`config.mk`:
```
export PLATFORM = asap7
export DESIGN_NAME = i2s_dac_tx_flat
export DESIGN_NICKNAME = d
export VERILOG_FILES = /design/src/rtl/i2s_dac_tx_if.sv /design/src/rtl/i2s_dac_tx.sv /design/src/flat_wrapper.sv
export SDC_FILE = /design/constraint.sdc
export NUM_CORES = 1
export LEC_CHECK = 0
export BUFFER_PORTS_ARGS = -buffer_cell BUFx2_ASAP7_75t_R
export CORE_MARGIN = 2
export CORE_UTILIZATION = 45
export CORNER = WC
export CTS_BUF_LIST = BUFx4_ASAP7_75t_R BUFx8_ASAP7_75t_R
export CTS_CLUSTER_SIZE = 14
export DETAILED_ROUTE_END_ITERATION = 16
export PLACE_DENSITY = 0.67
export REMOVE_ABC_BUFFERS = 1
export SYNTH_ARGS = -nofsm -noshare
export SYNTH_HDL_FRONTEND = slang
export SYNTH_SLANG_ARGS = --single-unit
```
`constraint.sdc`:
```
# times in ps, capacitances in fF
create_clock -name clk -period 1360 [get_ports clk]
set_clock_uncertainty 5 [all_clocks]
set_input_delay 136 -clock clk [delete_from_list [all_inputs] [get_ports clk]]
set_output_delay 136 -clock clk [all_outputs]
set_load 2 [all_outputs]
```
`src/rtl/i2s_dac_tx_if.sv`:
```
// Stereo sample handshake between an audio source and the WM8731 I2S transmitter.
// The source drives valid and both channels; the transmitter answers with ready.
interface i2s_dac_tx_if #(
   parameter int DATA_W = 24
) ();
   logic              in_valid;
   logic              in_ready;
   logic [DATA_W-1:0] in_left;
   logic [DATA_W-1:0] in_right;

   modport master (output in_valid, output in_left, output in_right, input in_ready);
   modport slave  (input in_valid, input in_left, input in_right, output in_ready);
endinterface

```
`src/rtl/i2s_dac_tx.sv`:
```
// I2S transmitter for the WM8731 DAC (codec as slave): generates XCK, BCLK, DACLRCK and
// DACDAT from clk and streams stereo samples taken through a one-entry holding register.
module i2s_dac_tx #(
   parameter int DATA_W   = 24,
   parameter int XCK_DIV  = 4,
   parameter int BCLK_DIV = 16,
   parameter int SLOT_W   = 32
) (
   input  logic        clk,
   input  logic        rst_n,
   input  logic        cfg_done,
   i2s_dac_tx_if.slave smp,
   output logic        aud_xck,
   output logic        aud_bclk,
   output logic        aud_daclrck,
   output logic        aud_dacdat,
   output logic        frame_start,
   output logic        underrun
);
   localparam int XCK_W = $clog2(XCK_DIV);
   localparam int DIV_W = $clog2(BCLK_DIV);
   localparam int BIT_W = $clog2(2 * SLOT_W);
   localparam int EXT_W = 2 ** BIT_W;

   localparam logic [XCK_W-1:0] XCK_LAST = XCK_W'(XCK_DIV - 1);
   localparam logic [XCK_W-1:0] XCK_HALF = XCK_W'(XCK_DIV / 2);
   localparam logic [DIV_W-1:0] DIV_LAST = DIV_W'(BCLK_DIV - 1);
   localparam logic [DIV_W-1:0] DIV_HALF = DIV_W'(BCLK_DIV / 2);
   localparam logic [BIT_W-1:0] BIT_LAST = BIT_W'(2 * SLOT_W - 1);
   localparam logic [BIT_W-1:0] SLOT     = BIT_W'(SLOT_W);
   localparam logic [BIT_W-1:0] DATA_TOP = BIT_W'(DATA_W);

   typedef enum logic {IDLE, RUN} state_e;

   state_e            state_q, state_d;
   logic [XCK_W-1:0]  xck_cnt_q, xck_cnt_d;
   logic [DIV_W-1:0]  div_cnt_q, div_cnt_d;
   logic [BIT_W-1:0]  bit_cnt_q, bit_cnt_d;
   logic              hold_full_q, hold_full_d;
   logic [DATA_W-1:0] hold_l_q, hold_l_d, hold_r_q, hold_r_d;
   logic [DATA_W-1:0] act_l_q, act_l_d, act_r_q, act_r_d;
   logic              xck_q, xck_d, bclk_q, bclk_d, lrck_q, lrck_d, dacdat_q, dacdat_d;
   logic              frame_start_q, frame_start_d, in_ready_q, in_ready_d;

   logic              run_d;
   logic              in_fire;
   logic [BIT_W-1:0]  slot;
   logic [BIT_W-1:0]  sel_idx;
   logic [EXT_W-1:0]  ch_ext;

   always_comb begin
      // NOTE: every value written here gets a default first, so no path can infer a latch.
      state_d     = state_q;
      xck_cnt_d   = xck_cnt_q;
      div_cnt_d   = div_cnt_q;
      bit_cnt_d   = bit_cnt_q;
      hold_full_d = hold_full_q;
      hold_l_d    = hold_l_q;
      hold_r_d    = hold_r_q;
      act_l_d     = act_l_q;
      act_r_d     = act_r_q;
      dacdat_d    = dacdat_q;
      in_fire     = smp.in_valid && in_ready_q;

      case (state_q)
         IDLE: begin
            xck_cnt_d   = '0;
            div_cnt_d   = '0;
            bit_cnt_d   = '0;
            hold_full_d = 1'b0;
            if (cfg_done) state_d = RUN;
         end
         RUN: begin
            if (!cfg_done) begin
               state_d     = IDLE;
               xck_cnt_d   = '0;
               div_cnt_d   = '0;
               bit_cnt_d   = '0;
               hold_full_d = 1'b0;
            end else begin
               xck_cnt_d = (xck_cnt_q == XCK_LAST) ? '0 : xck_cnt_q + 1'b1;
               if (div_cnt_q == DIV_LAST) begin
                  div_cnt_d = '0;
                  bit_cnt_d = (bit_cnt_q == BIT_LAST) ? '0 : bit_cnt_q + 1'b1;
               end else begin
                  div_cnt_d = div_cnt_q + 1'b1;
               end
               // frame_start_q marks the cycle where both counters sit at zero: load a frame.
               if (frame_start_q) begin
                  if (hold_full_q) begin
                     act_l_d     = hold_l_q;
                     act_r_d     = hold_r_q;
                     hold_full_d = 1'b0;
                  end else if (in_fire) begin
                     act_l_d = smp.in_left;
                     act_r_d = smp.in_right;
                  end else begin
                     act_l_d = '0;
                     act_r_d = '0;
                  end
               end else if (in_fire) begin
                  hold_l_d    = smp.in_left;
                  hold_r_d    = smp.in_right;
                  hold_full_d = 1'b1;
               end
            end
         end
         default: state_d = IDLE;
      endcase

      // Outputs are decoded from next-state values so the registers line up with the counters.
      run_d         = (state_d == RUN);
      xck_d         = run_d && (xck_cnt_d >= XCK_HALF);
      bclk_d        = run_d && (div_cnt_d >= DIV_HALF);
      lrck_d        = run_d && (bit_cnt_d >= SLOT);
      frame_start_d = run_d && (bit_cnt_d == '0) && (div_cnt_d == '0);
      in_ready_d    = run_d && !hold_full_d;

      slot    = lrck_d ? bit_cnt_d - SLOT : bit_cnt_d;
      ch_ext  = lrck_d ? EXT_W'(act_r_d) : EXT_W'(act_l_d);
      sel_idx = DATA_TOP - slot;
      if (!run_d) begin
         dacdat_d = 1'b0;
      end else if (div_cnt_d == '0) begin
         dacdat_d = (slot != '0) && (slot <= DATA_TOP) && ch_ext[sel_idx];
      end
   end

   always_ff @(posedge clk) begin
      // NOTE: state registers use non-blocking assignments so every flop samples pre-edge values.
      if (!rst_n) begin
         state_q       <= IDLE;
         xck_cnt_q     <= '0;
         div_cnt_q     <= '0;
         bit_cnt_q     <= '0;
         hold_full_q   <= 1'b0;
         hold_l_q      <= '0;
         hold_r_q      <= '0;
         act_l_q       <= '0;
         act_r_q       <= '0;
         xck_q         <= 1'b0;
         bclk_q        <= 1'b0;
         lrck_q        <= 1'b0;
         dacdat_q      <= 1'b0;
         frame_start_q <= 1'b0;
         in_ready_q    <= 1'b0;
      end else begin
         state_q       <= state_d;
         xck_cnt_q     <= xck_cnt_d;
         div_cnt_q     <= div_cnt_d;
         bit_cnt_q     <= bit_cnt_d;
         hold_full_q   <= hold_full_d;
         hold_l_q      <= hold_l_d;
         hold_r_q      <= hold_r_d;
         act_l_q       <= act_l_d;
         act_r_q       <= act_r_d;
         xck_q         <= xck_d;
         bclk_q        <= bclk_d;
         lrck_q        <= lrck_d;
         dacdat_q      <= dacdat_d;
         frame_start_q <= frame_start_d;
         in_ready_q    <= in_ready_d;
      end
   end

   assign aud_xck      = xck_q;
   assign aud_bclk     = bclk_q;
   assign aud_daclrck  = lrck_q;
   assign aud_dacdat   = dacdat_q;
   assign frame_start  = frame_start_q;
   assign smp.in_ready = in_ready_q;
   // Underrun depends on this cycle's handshake, since a bypassed sample still counts.
   assign underrun     = frame_start_q && !hold_full_q && !in_fire;
endmodule

```
`src/flat_wrapper.sv`:
```
// flat-port wrapper written by rule: the top's interface ports become plain ports
module i2s_dac_tx_flat 
#(
   parameter int DATA_W   = 24,
   parameter int XCK_DIV  = 4,
   parameter int BCLK_DIV = 16,
   parameter int SLOT_W   = 32
)
  (clk, rst_n, cfg_done, aud_xck, aud_bclk, aud_daclrck, aud_dacdat, frame_start, underrun, smp_in_valid, smp_in_left, smp_in_right, smp_in_ready);
  i2s_dac_tx_if #(.DATA_W(DATA_W)) smp_i ();
  input  logic clk;
  input  logic rst_n;
  input  logic cfg_done;
  output logic aud_xck;
  output logic aud_bclk;
  output logic aud_daclrck;
  output logic aud_dacdat;
  output logic frame_start;
  output logic underrun;
  input wire logic [$bits(smp_i.in_valid)-1:0] smp_in_valid;
  input wire logic [$bits(smp_i.in_left)-1:0] smp_in_left;
  input wire logic [$bits(smp_i.in_right)-1:0] smp_in_right;
  output wire logic [$bits(smp_i.in_ready)-1:0] smp_in_ready;
  assign smp_i.in_valid = smp_in_valid;
  assign smp_i.in_left = smp_in_left;
  assign smp_i.in_right = smp_in_right;
  assign smp_in_ready = smp_i.in_ready;
  i2s_dac_tx #(.DATA_W(DATA_W), .XCK_DIV(XCK_DIV), .BCLK_DIV(BCLK_DIV), .SLOT_W(SLOT_W)) u_core (.clk(clk), .rst_n(rst_n), .cfg_done(cfg_done), .smp(smp_i), .aud_xck(aud_xck), .aud_bclk(aud_bclk), .aud_daclrck(aud_daclrck), .aud_dacdat(aud_dacdat), .frame_start(frame_start), .underrun(underrun));
endmodule
```
After elaboration in Yosys (flattened, before gate mapping)

Cells that the tools add are included.

Bits in writable memories: 0
Output and inout bits: 7
Bits in read-only memories: 0
Memories kept: 0
Register bits: 116
Latch bits: 0

$add $sub $neg: 5
$lt $le $gt $ge: 5
Multipliers: 0
Reduce and logical (&&, ||, !) cells: 19
Muxes and demuxes: 29
Divide/modulo/power cells: 0
Bitwise operators: 2
Equal/unequal tests: 3
Shifts and indexed selects: 0

Operators with widths:

| kind                | number |
|---|---|
| $mux 24             | 11 |
| $mux 6              | 4 |
| $pmux 6 s2          | 1 |
| $logic_and 1x1->1   | 11 |
| $mux 4              | 2 |
| $pmux 4 s2          | 1 |
| $lt 6x7->1 const B  | 1 |
| $add 6x1->6 const B | 1 |
| $bmux 1 s6          | 1 |
| $eq 6x6->1 const B  | 1 |
| $ge 6x6->1 const B  | 1 |
| $le 6x5->1 const B  | 1 |
| $logic_not 6->1     | 1 |
| $reduce_bool 6->1   | 1 |
| $sub 5x6->6 const A | 1 |
| $sub 6x6->6 const B | 1 |
| $mux 1              | 5 |
| $add 4x1->4 const B | 1 |
| $eq 4x4->1 const B  | 1 |
| $ge 4x4->1 const B  | 1 |
| $logic_not 4->1     | 1 |
| $mux 2              | 2 |
| $pmux 2 s2          | 1 |
| $reduce_and 4->1    | 1 |
| other kinds (7)     | 10 |

Logic depth before layout (Yosys ltp)

Gate-level depths: netlist (run 1).

Depth after elaboration: 12
Gate-level depth with buffers: 11
Depth with buffers taken out: 8

Worst setup path before layout (run 1)

OpenSTA, ideal clock, no wires.

Path kind: reg-to-reg
Start: register u_core.bit_cnt_q[1]
End: register u_core.dacdat_q, in the netlist u_core.aud_dacdat
Data arrival time: 564.7 ps
Clock period less this slack: 579.5 ps
Data required time: 1345.2 ps
Slack: 780.5 ps
Cell stages (with the launch flop): 11
Path buffers: 2
Path through: DFFHQNx1 BUFx6f OR4x1 OA31x2 OR3x1 BUFx6f OA211x2 OA21x2 OR5x1 AO32x1 OA31x2

Word-level cells in the longest chain between the ends: 12

Ends and longest elaborated chain:

| item                                      | line              | RTL |
|---|---|---|
| start, declared                           | i2s_dac_tx.sv:38  | `logic [BIT_W-1:0] bit_cnt_q, bit_cnt_d;` |
| start signal, assigned                    | i2s_dac_tx.sv:151 | `bit_cnt_q <= bit_cnt_d;` |
| $add 6x1->6 or $eq 6x6->1 (tied branches) | i2s_dac_tx.sv:84  | `bit_cnt_d = (bit_cnt_q == BIT_LAST) ? '0 : bit_cnt_q + 1'b1;` |
| $mux 6                                    | i2s_dac_tx.sv:84  |  |
| $mux 6 *                                  | i2s_dac_tx.sv:82  | `if (div_cnt_q == DIV_LAST) begin` |
| $mux 6 *                                  | i2s_dac_tx.sv:74  | `if (!cfg_done) begin` |
| $pmux 6 s2 *                              | i2s_dac_tx.sv:65  | `case (state_q)` |
| $ge 6x6->1                                | i2s_dac_tx.sv:115 | `lrck_d = run_d && (bit_cnt_d >= SLOT);` |
| $logic_and 1x1->1                         | i2s_dac_tx.sv:115 |  |
| $mux 6                                    | i2s_dac_tx.sv:119 | `slot = lrck_d ? bit_cnt_d - SLOT : bit_cnt_d;` |
| $sub 5x6->6                               | i2s_dac_tx.sv:121 | `sel_idx = DATA_TOP - slot;` |
| $bmux 1 s6                                | i2s_dac_tx.sv:125 | `dacdat_d = (slot != '0) && (slot <= DATA_TOP) && ch_ext[sel_idx];` |
| $mux 1 (not written as such)              | i2s_dac_tx.sv:125 |  |
| $logic_and 1x1->1 *                       | i2s_dac_tx.sv:125 |  |
| end signal, assigned                      | i2s_dac_tx.sv:160 | `dacdat_q <= dacdat_d;` |
| end, declared                             | i2s_dac_tx.sv:42  | `logic xck_q, xck_d, bclk_q, bclk_d, lrck_q, lrck_d, dacdat_q, dacdat_d;` |

Every way passes the cells marked *; elsewhere a longest branch is shown, timed or not. The select of a mux whose other input is x is not followed.
A chain may end at the register's enable or synchronous reset.

Worst setup path in the final report (run 1)

Start: register u_core.div_cnt_q[0]
End: register u_core.dacdat_q, in the netlist u_core.aud_dacdat

Word-level cells in the longest chain between the ends: 11

Ends and longest elaborated chain:

| item                         | line              | RTL |
|---|---|---|
| start, declared              | i2s_dac_tx.sv:37  | `logic [DIV_W-1:0] div_cnt_q, div_cnt_d;` |
| start signal, assigned       | i2s_dac_tx.sv:150 | `div_cnt_q <= div_cnt_d;` |
| $eq 4x4->1                   | i2s_dac_tx.sv:82  |  |
| $mux 6                       | i2s_dac_tx.sv:82  |  |
| $mux 6                       | i2s_dac_tx.sv:74  |  |
| $pmux 6 s2                   | i2s_dac_tx.sv:65  |  |
| $ge 6x6->1                   | i2s_dac_tx.sv:115 |  |
| $logic_and 1x1->1            | i2s_dac_tx.sv:115 |  |
| $mux 6                       | i2s_dac_tx.sv:119 |  |
| $sub 5x6->6                  | i2s_dac_tx.sv:121 |  |
| $bmux 1 s6                   | i2s_dac_tx.sv:125 |  |
| $mux 1 (not written as such) | i2s_dac_tx.sv:125 |  |
| $logic_and 1x1->1            | i2s_dac_tx.sv:125 |  |

Parallel ways exist; a longest one is shown, timed or not. The select of a mux whose other input is x is not followed.

==> run_results.csv, run 1 <==
group,metric,value,unit
yosys,synth-seq-cells,113,
clock_tree,clk_latency,113,ps
setup_path,arrival,849,ps
run,drv.max_cap_violation_count,0,
setup_path,cp-start-kind,"flip-flop",
clock_tree,cts_setup_buffers,0,
finish,diodes,0,
detailed_routing,first_iter_violations,246,
floorplanning,boundaryPins,59,
worst_hold_path,min_path_cells,2,
finish,area_delta_synth_final,3.07,%
yosys,synth_cell_type_count,29,
setup_path,ff2ff_setup_slack,610,ps
power_and_ir_drop,ir_drop,629,uV
floorplanning,start_util,46.6,%
yosys,synth-xor-area-share,1.48,%
yosys,synthTopCellsByArea,"DFFHQNx1, OA211x2, BUFx2",
finish,nFillCells,942,
placed_design,dpl.hpwl,1120,um
clock_tree,cts.hold.buffers_added,0,
detailed_routing,wl_per_cell,2.20,um
yosys,synth_most_common_cell,"BUFx2",
timing,relSlewSlack,20.2,%
setup_path,end_kind,"flip-flop",
placed_design,gp_congestion,0.559,
setup_path,rr_worst_depth,9,
yosys,synth-compound-area-share,28.0,%
clock_tree,cts.sink_count,113,
status,status,"finished clean",
yosys,yosysSeqAreaShare,37.9,%
timing,period_share,55.1,%
detailed_routing,ant_nets,0,
worst_hold_path,hold_class,"in2reg",
yosys,async_reset_ff_share,0,%
timing,setup_tns,0,ps
setup_path,required,1459,ps
timing,rsz0062_at_grt,"false",
power_and_ir_drop,p_leak,1180,nW
timing,worst_slew_pin_slew,256,ps
global_routing,grtUsageTotal,6.24,%
detailed_routing,viasPerCell,7.70,
global_routing,grt_max_degree,76,
power_and_ir_drop,power.density,1890,mW/mm^2
floorplanning,placementRows,50,
detailed_routing,dr.pass1.iters,6,
timing,finalSetupViolCount,0,
detailed_routing,wirelength,1650,um
floorplanning,die_w,17.9,um
clock_tree,clk_pin_slew_worst_paths,23,ps
timing,hold_violations,0,
timing,fmax,1330,MHz
floorplanning,dieHeight,17.9,um
setup_path,crit_path_max_fanout,17,
global_routing,grt_overflow_total,0,
finish,drive_gt1_share,39.0,%
detailed_routing,num_vias,5791,
yosys,synth_top_cell_by_area,"DFFHQNx1",
clock_tree,htree_levels,4,
finish,nNetsFinal,692,
worst_hold_path,hold_end,"u_core.hold_l_q[5]$_SDFFE_PN0P_",
setup_path,r2r_start,"u_core.div_cnt_q[0]$_SDFF_PN0_",
setup_path,r2r_end,"u_core.aud_dacdat$_SDFFE_PN0P_",
detailed_routing,drc_errors,0,
global_routing,grt_pass1_vias,5348,
yosys,ys.flop_type,"DFFHQNx1",
yosys,synth_comb_area_leader,"compound AO/OA/AOI/OAI gates",
setup_path,crit_type,"reg2reg",
yosys,ys_warn_count,1,
clock_tree,cts_resized,0,
yosys,synth_top_area_share,37.9,%
yosys,ys_top_cells_by_count,"BUFx2, DFFHQNx1, OA211x2, NAND2x1, INVx1",
floorplanning,die-area,320,um^2
yosys,synth_area,87.0,um^2
timing,finalMaxSlewViolations,0,
placed_design,port_buffers,58,
clock_tree,cts_buffer_depth,2,
yosys,syn_avg_cell_area,0.127,um^2
clock_tree,cts_tree,"done",
worst_hold_path,hp-start,"smp_in_left[5]",
global_routing,grt_pass1_wl,2650,um
yosys,syn_inst,687,
clock_tree,numCtsBuffers,17,
clock_tree,cts-root-buf,"BUFx4",
power_and_ir_drop,finalPower,0.000170,W
yosys,synth-adder-area-share,0,%
yosys,synth-simple-area-share,17.5,%
timing,final.min_clock_period,750,ps
floorplanning,core_area,187,um^2
-- worst max-delay path, stage by stage (launching register included) --
cell	delay [ps]
DFFHQNx1	104
OR4x1	120
OA31x2	61
OR3x1	91
BUFx2	82
OA211x2	74
OA21x2	39
OR5x1	71
AO32x1	50
OA31x2	38
-- registers in the layout, indices dropped and copies added (netlist names) --
signal / count
u_core.frame_start: 1
u_core.xck_cnt_q: 1
u_core.act_l_q: 24
u_core.smp.in_ready: 1
u_core.act_r_q: 24
u_core.aud_bclk: 1
u_core.hold_full_q: 1
u_core.bit_cnt_q: 5
u_core.hold_l_q: 24
u_core.div_cnt_q: 3
u_core.state_q: 1
u_core.aud_xck: 1
u_core.aud_daclrck: 1
u_core.hold_r_q: 24
u_core.aud_dacdat: 1
-- cell families (layout without fill, tap and decap cells) --
kind of cell	after synthesis	count (layout)
compound gates	193	193
xor+xnor	8	8
buf+inv	206	171
flops	113	113
simple gates	167	167
-- cells in the final DEF, fill, tap and decap left out, types with 2 or more instances in the layout --
cell | Yosys | routed
AND2x2 | 11 | 11
AND3x1 | 32 | 32
AND4x1 | 14 | 14
AO21x1 | 2 | 2
AO221x1 | 37 | 37
AO22x1 | 4 | 4
AO33x2 | 3 | 3
AOI221x1 | 10 | 10
BUFx2 | 126 | 62
BUFx3 | 1 | 2
BUFx4 | 0 | 3
BUFx8 | 0 | 24
DFFHQNx1 | 113 | 113
INVx1 | 75 | 74
INVx2 | 0 | 4
NAND2x1 | 78 | 78
NOR2x1 | 5 | 5
NOR3x1 | 4 | 4
OA211x2 | 103 | 103
OA21x2 | 26 | 26
OA31x2 | 2 | 2
OAI21x1 | 4 | 4
OR2x2 | 4 | 4
OR3x1 | 11 | 11
OR4x1 | 7 | 7
XNOR2x2 | 3 | 3
XOR2x2 | 5 | 5
-- where the power goes --
group / leakage, nW / switching (W) / internal, W
Sequential: 287 / 0.000000624 / 0.0000794
Combinational: 802 / 0.00000512 / 0.00000463
Clock: 87.3 / 0.0000288 / 0.0000501
Total: 1180 / 0.0000345 / 0.000134
-- metrics by stage --
stage	hold slack (ps)	worst slack, ps	util, %	cells	instance area, um^2
after floorplan	79.0	556	-	556	77.1
after global placement	81.9	629	45.5	721	84.9
after detailed placement	82.4	620	45.5	721	84.9
after CTS	65.2	614	48.0	752	89.6
after global routing	59.6	590	48.0	752	89.6
final	69.0	610	48.0	752	89.6
-- final cells by class --
| class | instances | area, um^2 | area share (%) |
|---|---|---|---|
| sequential | 113 | 33.0 | 36.8 |
| clock inverter | 4 | 0.248 | 0.277 |
| clock buffer | 27 | 4.51 | 5.03 |
| multi-input combinational | 368 | 40.9 | 45.6 |
| timing repair buffer | 65 | 4.81 | 5.37 |
| tap | 100 | 2.92 | 3.25 |
| inverter | 75 | 3.30 | 3.68 |
-- routing by layer --
| metal | up-vias | global-route usage, % | routed length, um | part of all wire (%) |
|---|---|---|---|---|
| M1 | 2270 | - | - | - |
| M4 | 50 | 2.43 | 139 | 8.4 |
| M3 | 294 | 11.4 | 751 | 45 |
| M5 | 0 | 1.94 | 59 | 3.6 |
| M6 | 0 | 0 | 0 | 0 |
| M2 | 3177 | 14.8 | 704 | 43 |
| M7 | - | 0 | 0 | 0 |
-- worst max path at each step --
stage          slack, ps                      startpoint                              to  depth (start not counted)
5_1_grt              590  u_core.div_cnt_q[0]$_SDFF_PN0_  u_core.aud_dacdat$_SDFFE_PN0P_                          9
4_1_cts              614  u_core.div_cnt_q[0]$_SDFF_PN0_  u_core.aud_dacdat$_SDFFE_PN0P_                          9
3_5_place_dp         620  u_core.div_cnt_q[0]$_SDFF_PN0_  u_core.aud_dacdat$_SDFFE_PN0P_                          9
3_3_place_gp         629  u_core.div_cnt_q[0]$_SDFF_PN0_  u_core.aud_dacdat$_SDFFE_PN0P_                          9
2_1_floorplan        556                        cfg_done  u_core.aud_dacdat$_SDFFE_PN0P_                          8
6_report             610  u_core.div_cnt_q[0]$_SDFF_PN0_  u_core.aud_dacdat$_SDFFE_PN0P_                          9
No activity file was read; power rests on OpenSTA's default activity.
==> run 2, diff against run 1 <==
==> constraint.sdc (replaced) <==
# times in ps, capacitances in fF
create_clock -name clk -period 710 [get_ports clk]
set_clock_uncertainty 5 [all_clocks]
set_input_delay 71 -clock clk [delete_from_list [all_inputs] [get_ports clk]]
set_output_delay 71 -clock clk [all_outputs]
set_load 2 [all_outputs]
==> run_results.csv, run 2 (synthesized netlist as in run 1, its figures left out) <==
group,metric,value,unit
timing,relSlewSlack,34.4,%
floorplanning,die_w,17.9,um
finish,stdcell_count,807,
finish,area_delta_synth_final,7.55,%
clock_tree,cts_setup_buffers,0,
placed_design,dpl.hpwl,1140,um
clock_tree,cts.sink_count,113,
timing,finalSetupViolCount,0,
floorplanning,die-area,320,um^2
setup_path,cp-start-kind,"flip-flop",
worst_hold_path,hold_end,"u_core.state_q$_SDFF_PN0_",
floorplanning,start_util,46.6,%
power_and_ir_drop,power.density,3410,mW/mm^2
detailed_routing,drc_errors,0,
placed_design,place_ws,70.7,ps
status,status,"finished clean",
global_routing,grtUsageTotal,6.38,%
timing,setup_tns,0,ps
finish,final_common_cell,"DFFHQNx1",
worst_hold_path,hp-start,"cfg_done",
clock_tree,cts-root-buf,"BUFx4",
detailed_routing,dr.pass1.iters,4,
clock_tree,clk_pin_slew_worst_paths,22,ps
finish,drive_gt1_share,43.7,%
setup_path,max_stage_delay,105,ps
timing,fin_ws,59.2,ps
setup_path,required,810,ps
detailed_routing,viasPerCell,7.45,
clock_tree,numCtsBuffers,17,
power_and_ir_drop,ir_drop,1310,uV
placed_design,place_inst,727,
detailed_routing,ant_nets,0,
floorplanning,dieHeight,17.9,um
detailed_routing,top_layer,"M5",
clock_tree,cts.hold.buffers_added,0,
setup_path,crit_path_max_fanout,18,
global_routing,grt_max_degree,63,
global_routing,grt_overflow_total,0,
clock_tree,cts_resized,0,
clock_tree,clk_latency,114,ps
timing,worst_slew_pin_slew,210,ps
setup_path,critPathMostFrequentCell,"OA31x2",
detailed_routing,num_vias,6010,
timing,period_share,91.7,%
placed_design,gp_congestion,0.551,
placed_design,placed_area,85.6,um^2
setup_path,path_buf_inv,1,
setup_path,cpMaxStageDelayCell,"DFFHQNx1",
finish,layout_common_cells,"DFFHQNx1, BUFx2, OA211x2",
clock_tree,cts_tree,"done",
timing,hold_violations,0,
timing,fmax,1540,MHz
setup_path,arrival,751,ps
timing,final.min_clock_period,651,ps
setup_path,crit_chain,"OR4x1 -> OA31x2 -> OR3x1 -> BUFx2 -> OA211x2 -> OA21x2 -> OR5x1 -> AO32x1 -> OA31x2",
setup_path,r2r_start,"u_core.div_cnt_q[0]$_SDFF_PN0_",
clock_tree,cts_buffer_depth,2,
detailed_routing,wirelength,1690,um
global_routing,grt_pass1_wl,2710,um
setup_path,ff2ff_setup_slack,59,ps
detailed_routing,wl_per_cell,2.10,um
floorplanning,placementRows,50,
setup_path,rr_worst_depth,9,
detailed_routing,m2_length,720,um
timing,rsz0062_at_grt,"false",
finish,fin_area,93.5,um^2
worst_hold_path,hold_class,"in2reg",
run,drv.max_cap_violation_count,0,
finish,diodes,0,
setup_path,r2r_end,"u_core.aud_dacdat$_SDFFE_PN0P_",
setup_path,crit_type,"reg2reg",
power_and_ir_drop,p_leak,1240,nW
timing,finalMaxSlewViolations,0,
detailed_routing,m4WireLength,139,um
detailed_routing,first_iter_violations,219,
global_routing,grt_pass1_vias,5333,
finish,nFillCells,923,
finish,nNetsFinal,746,
floorplanning,core_area,187,um^2
detailed_routing,route.m3.wl,778,um
floorplanning,boundaryPins,59,
setup_path,crit_family,"compound AO/OA/AOI/OAI gates",
clock_tree,htree_levels,4,
worst_hold_path,min_path_cells,2,
setup_path,end_kind,"flip-flop",
placed_design,port_buffers,58,
==> run 2: cell count changes in the layout (fill, tap and decap cells not counted), sizes merged <==
| cell | before | now |
|---|---|---|
| BUF | 92 | 141 |
| INV | 79 | 85 |
==> run 2: worst max path at each step <==
stage / depth (start not counted) / endpoint / start
floorplan: 7 / u_core.aud_dacdat$_SDFFE_PN0P_ / u_core.state_q$_SDFF_PN0_
global route: 9 / u_core.aud_dacdat$_SDFFE_PN0P_ / u_core.div_cnt_q[0]$_SDFF_PN0_
global placement: 9 / u_core.aud_dacdat$_SDFFE_PN0P_ / u_core.bit_cnt_q[0]$_SDFF_PN0_
CTS: 9 / u_core.aud_dacdat$_SDFFE_PN0P_ / u_core.div_cnt_q[0]$_SDFF_PN0_
finish: 9 / u_core.aud_dacdat$_SDFFE_PN0P_ / u_core.div_cnt_q[0]$_SDFF_PN0_
detailed placement: 9 / u_core.aud_dacdat$_SDFFE_PN0P_ / u_core.bit_cnt_q[0]$_SDFF_PN0_
==> run 2: through the flow <==
stage / power (W) / hold WS (ps) / utilization [%]
floorplan: 0.000170 / 68.9 / -
global placement: 0.000178 / 81.8 / 45.8
detailed placement: 0.000178 / 81.6 / 45.8
CTS: 0.000317 / 1.01 / 48.2
global route: 0.000328 / 8.24 / 50.1
finish: 0.000319 / 13.8 / 50.1
==> run 2: power by group <==
group / internal [W] / switching, W / leakage [nW] / total, W
logic: 0.0000115 / 0.0000106 / 869 / 0.0000230
clock network: 0.0000837 / 0.0000590 / 80.5 / 0.000143
registers: 0.000152 / 0.00000120 / 287 / 0.000153
==> run 2: worst reg2reg max path: stages (launching register included) <==
cell and delay (ps):
DFFHQNx1 105, OR4x1 93, OA31x2 55, OR3x1 52
BUFx2 58, OA211x2 77, OA21x2 37, OR5x1 72
AO32x1 51, OA31x2 38
==> run 2: metal layers <==
layer / global-route usage (%) / up-vias
M7: 0 / -
M6: 0 / 0
M5: 1.86 / 0
M4: 2.84 / 39
M3: 11.8 / 307
M2: 14.7 / 3285
M1: - / 2379
==> run 2: layout make-up <==
type	count	area [um^2]	area share [%]
flip-flops and latches	113	33.0	35.2
inverters	75	3.30	3.52
clock buffers	22	3.78	4.04
well taps	100	2.92	3.12
repair buffers	119	9.00	9.62
clock inverters	10	0.685	0.733
multi-input cells	368	40.9	43.7
==> run 3, diff against run 2 <==
--- a/config.mk
+++ b/config.mk
@@ -6,13 +6,15 @@
 export NUM_CORES = 1
 export LEC_CHECK = 0
 export BUFFER_PORTS_ARGS = -buffer_cell BUFx2_ASAP7_75t_R
+export CELL_PAD_IN_SITES_DETAIL_PLACEMENT = 0
+export CELL_PAD_IN_SITES_GLOBAL_PLACEMENT = 1
 export CORE_MARGIN = 2
 export CORE_UTILIZATION = 45
 export CORNER = WC
 export CTS_BUF_LIST = BUFx4_ASAP7_75t_R BUFx8_ASAP7_75t_R
 export CTS_CLUSTER_SIZE = 14
 export DETAILED_ROUTE_END_ITERATION = 16
-export PLACE_DENSITY = 0.67
+export PLACE_DENSITY = 0.8
 export REMOVE_ABC_BUFFERS = 1
 export SYNTH_ARGS = -nofsm -noshare
 export SYNTH_HDL_FRONTEND = slang
==> run_results.csv, run 3 (synthesized netlist as in run 1, its figures left out) <==
group,metric,value,unit
timing,final.min_clock_period,665,ps
timing,fmax,1500,MHz
timing,hold_violations,0,
timing,finalMaxSlewViolations,0,
clock_tree,htree_levels,4,
worst_hold_path,min_path_cells,2,
timing,fin_ws,45.0,ps
placed_design,dpl.hpwl,1150,um
floorplanning,core_area,187,um^2
timing,worst_slew_pin_slew,194,ps
floorplanning,placementRows,50,
global_routing,grt_max_degree,53,
worst_hold_path,hp-start,"cfg_done",
finish,layout_common_cells,"DFFHQNx1, BUFx2, OA211x2",
status,status,"finished clean",
finish,postLayoutCoreUtil,50.1,%
setup_path,critical_path.startpoint,"u_core.div_cnt_q[0]$_SDFF_PN0_",
placed_design,place_ws,56.0,ps
finish,nNetsFinal,745,
power_and_ir_drop,finalPower,0.000320,W
detailed_routing,route.m3.wl,777,um
setup_path,max_stage_delay,104,ps
setup_path,cp-start-kind,"flip-flop",
setup_path,end_kind,"flip-flop",
power_and_ir_drop,power.density,3430,mW/mm^2
global_routing,grt_pass1_vias,5319,
clock_tree,cts_buffer_depth,2,
detailed_routing,viasPerCell,7.56,
clock_tree,clk_latency,114,ps
detailed_routing,m4WireLength,149,um
floorplanning,die-area,320,um^2
setup_path,crit_path_max_fanout,15,
detailed_routing,drc_errors,0,
finish,stdcell_count,805,
placed_design,gp_congestion,0.570,
setup_path,crit_type,"reg2reg",
detailed_routing,top_layer,"M5",
timing,period_share,93.7,%
detailed_routing,wl_per_cell,2.11,um
clock_tree,cts-root-buf,"BUFx4",
worst_hold_path,hold_end,"u_core.state_q$_SDFF_PN0_",
setup_path,ff2ff_setup_slack,45,ps
timing,relSlewSlack,39.5,%
clock_tree,cts.sink_count,113,
placed_design,port_buffers,58,
placed_design,place_inst,726,
setup_path,rr_worst_depth,9,
finish,drive_gt1_share,43.5,%
finish,diodes,0,
timing,setup_tns,0,ps
setup_path,crit_chain,"OR4x1 -> NOR3x1 -> OR3x1 -> BUFx3 -> AOI221x1 -> OA21x2 -> OR5x1 -> AO32x1 -> OA31x2",
clock_tree,clk_pin_slew_worst_paths,22,ps
detailed_routing,ant_nets,0,
global_routing,grtUsageTotal,6.29,%
global_routing,grt_pass1_wl,2660,um
setup_path,arrival,765,ps
timing,finalSetupViolCount,0,
detailed_routing,m2_length,724,um
clock_tree,numCtsBuffers,17,
finish,nFillCells,952,
detailed_routing,first_iter_violations,236,
setup_path,r2r_start,"u_core.div_cnt_q[0]$_SDFF_PN0_",
finish,area_delta_synth_final,7.46,%
floorplanning,boundaryPins,59,
global_routing,grt_overflow_total,0,
clock_tree,cts_tree,"done",
worst_hold_path,hold_class,"in2reg",
detailed_routing,dr.pass1.iters,4,
timing,rsz0062_at_grt,"false",
floorplanning,die_w,17.9,um
floorplanning,start_util,46.6,%
detailed_routing,wirelength,1700,um
power_and_ir_drop,ir_drop,987,uV
setup_path,required,810,ps
run,drv.max_cap_violation_count,0,
detailed_routing,num_vias,6084,
setup_path,cpMaxStageDelayCell,"DFFHQNx1",
clock_tree,cts_resized,0,
setup_path,r2r_end,"u_core.aud_dacdat$_SDFFE_PN0P_",
power_and_ir_drop,p_leak,1230,nW
finish,final_common_cell,"DFFHQNx1",
floorplanning,dieHeight,17.9,um
run 3: cell count changes in the layout (fill, tap and decap cells not counted):
| cell | delta |
|---|---|
| BUFx5 | +2 |
| BUFx2 | -2 |
| INVx2 | -3 |
| BUFx4 | +5 |
| INVx4 | -2 |
| BUFx6f | -1 |
| BUFx8 | -1 |
run 3: how the worst max path moves through the flow:
stage                                           endpoint  slack [ps]  cells past startpoint
final                     u_core.aud_dacdat$_SDFFE_PN0P_          45                      9
after global routing      u_core.aud_dacdat$_SDFFE_PN0P_          27                      9
after CTS                 u_core.aud_dacdat$_SDFFE_PN0P_          45                      9
after detailed placement  u_core.aud_dacdat$_SDFFE_PN0P_          56                      9
after global placement    u_core.aud_dacdat$_SDFFE_PN0P_          72                      9
after floorplan           u_core.aud_dacdat$_SDFFE_PN0P_         -30                      7
run 3: layer usage:
layer  up-vias  global-route usage, %
M1        2376                      -
M2        3355                   15.0
M3         317                   11.2
M4          36                   2.86
M5           0                   1.79
M6           0                      0
M7           -                      0
run 3: worst max-delay path, delay by kind of cell, from the launching register on:
kind	cells	cell delay, ps
AO/OA/AOI/OAI	4	167
flip-flops	1	104
AND/OR/NAND/NOR	4	297
buffers and inverters	1	78
run 3: metrics by stage:
stage	hold WS (ps)	cell area, um^2
6_report	13.6	93.4
5_1_grt	4.10	93.4
4_1_cts	0.0302	90.6
3_5_place_dp	83.4	85.5
3_3_place_gp	81.8	85.5
2_1_floorplan	68.9	77.1
run 3: area by class of cell:
class	count	area [um^2]	share of cell area (%)
repair buffers	118	8.94	9.56
flip-flops and latches	113	33.0	35.3
inverters	75	3.30	3.53
well taps	100	2.92	3.12
clock inverters	5	0.335	0.359
clock buffers	26	4.11	4.40
multi-input cells	368	40.9	43.8
run 3: what timing repair did:
action	CTS	global route
hold buffers	9	39
setup buffers	0	0
endpoints found under the hold margin	9	39
run 3: where the power goes:
group / leakage [nW] / internal (W) / switching, W
clock: 80.5 / 0.0000878 / 0.0000556
combinational: 867 / 0.0000115 / 0.0000107
sequential: 287 / 0.000152 / 0.00000118
total: 1230 / 0.000251 / 0.0000675
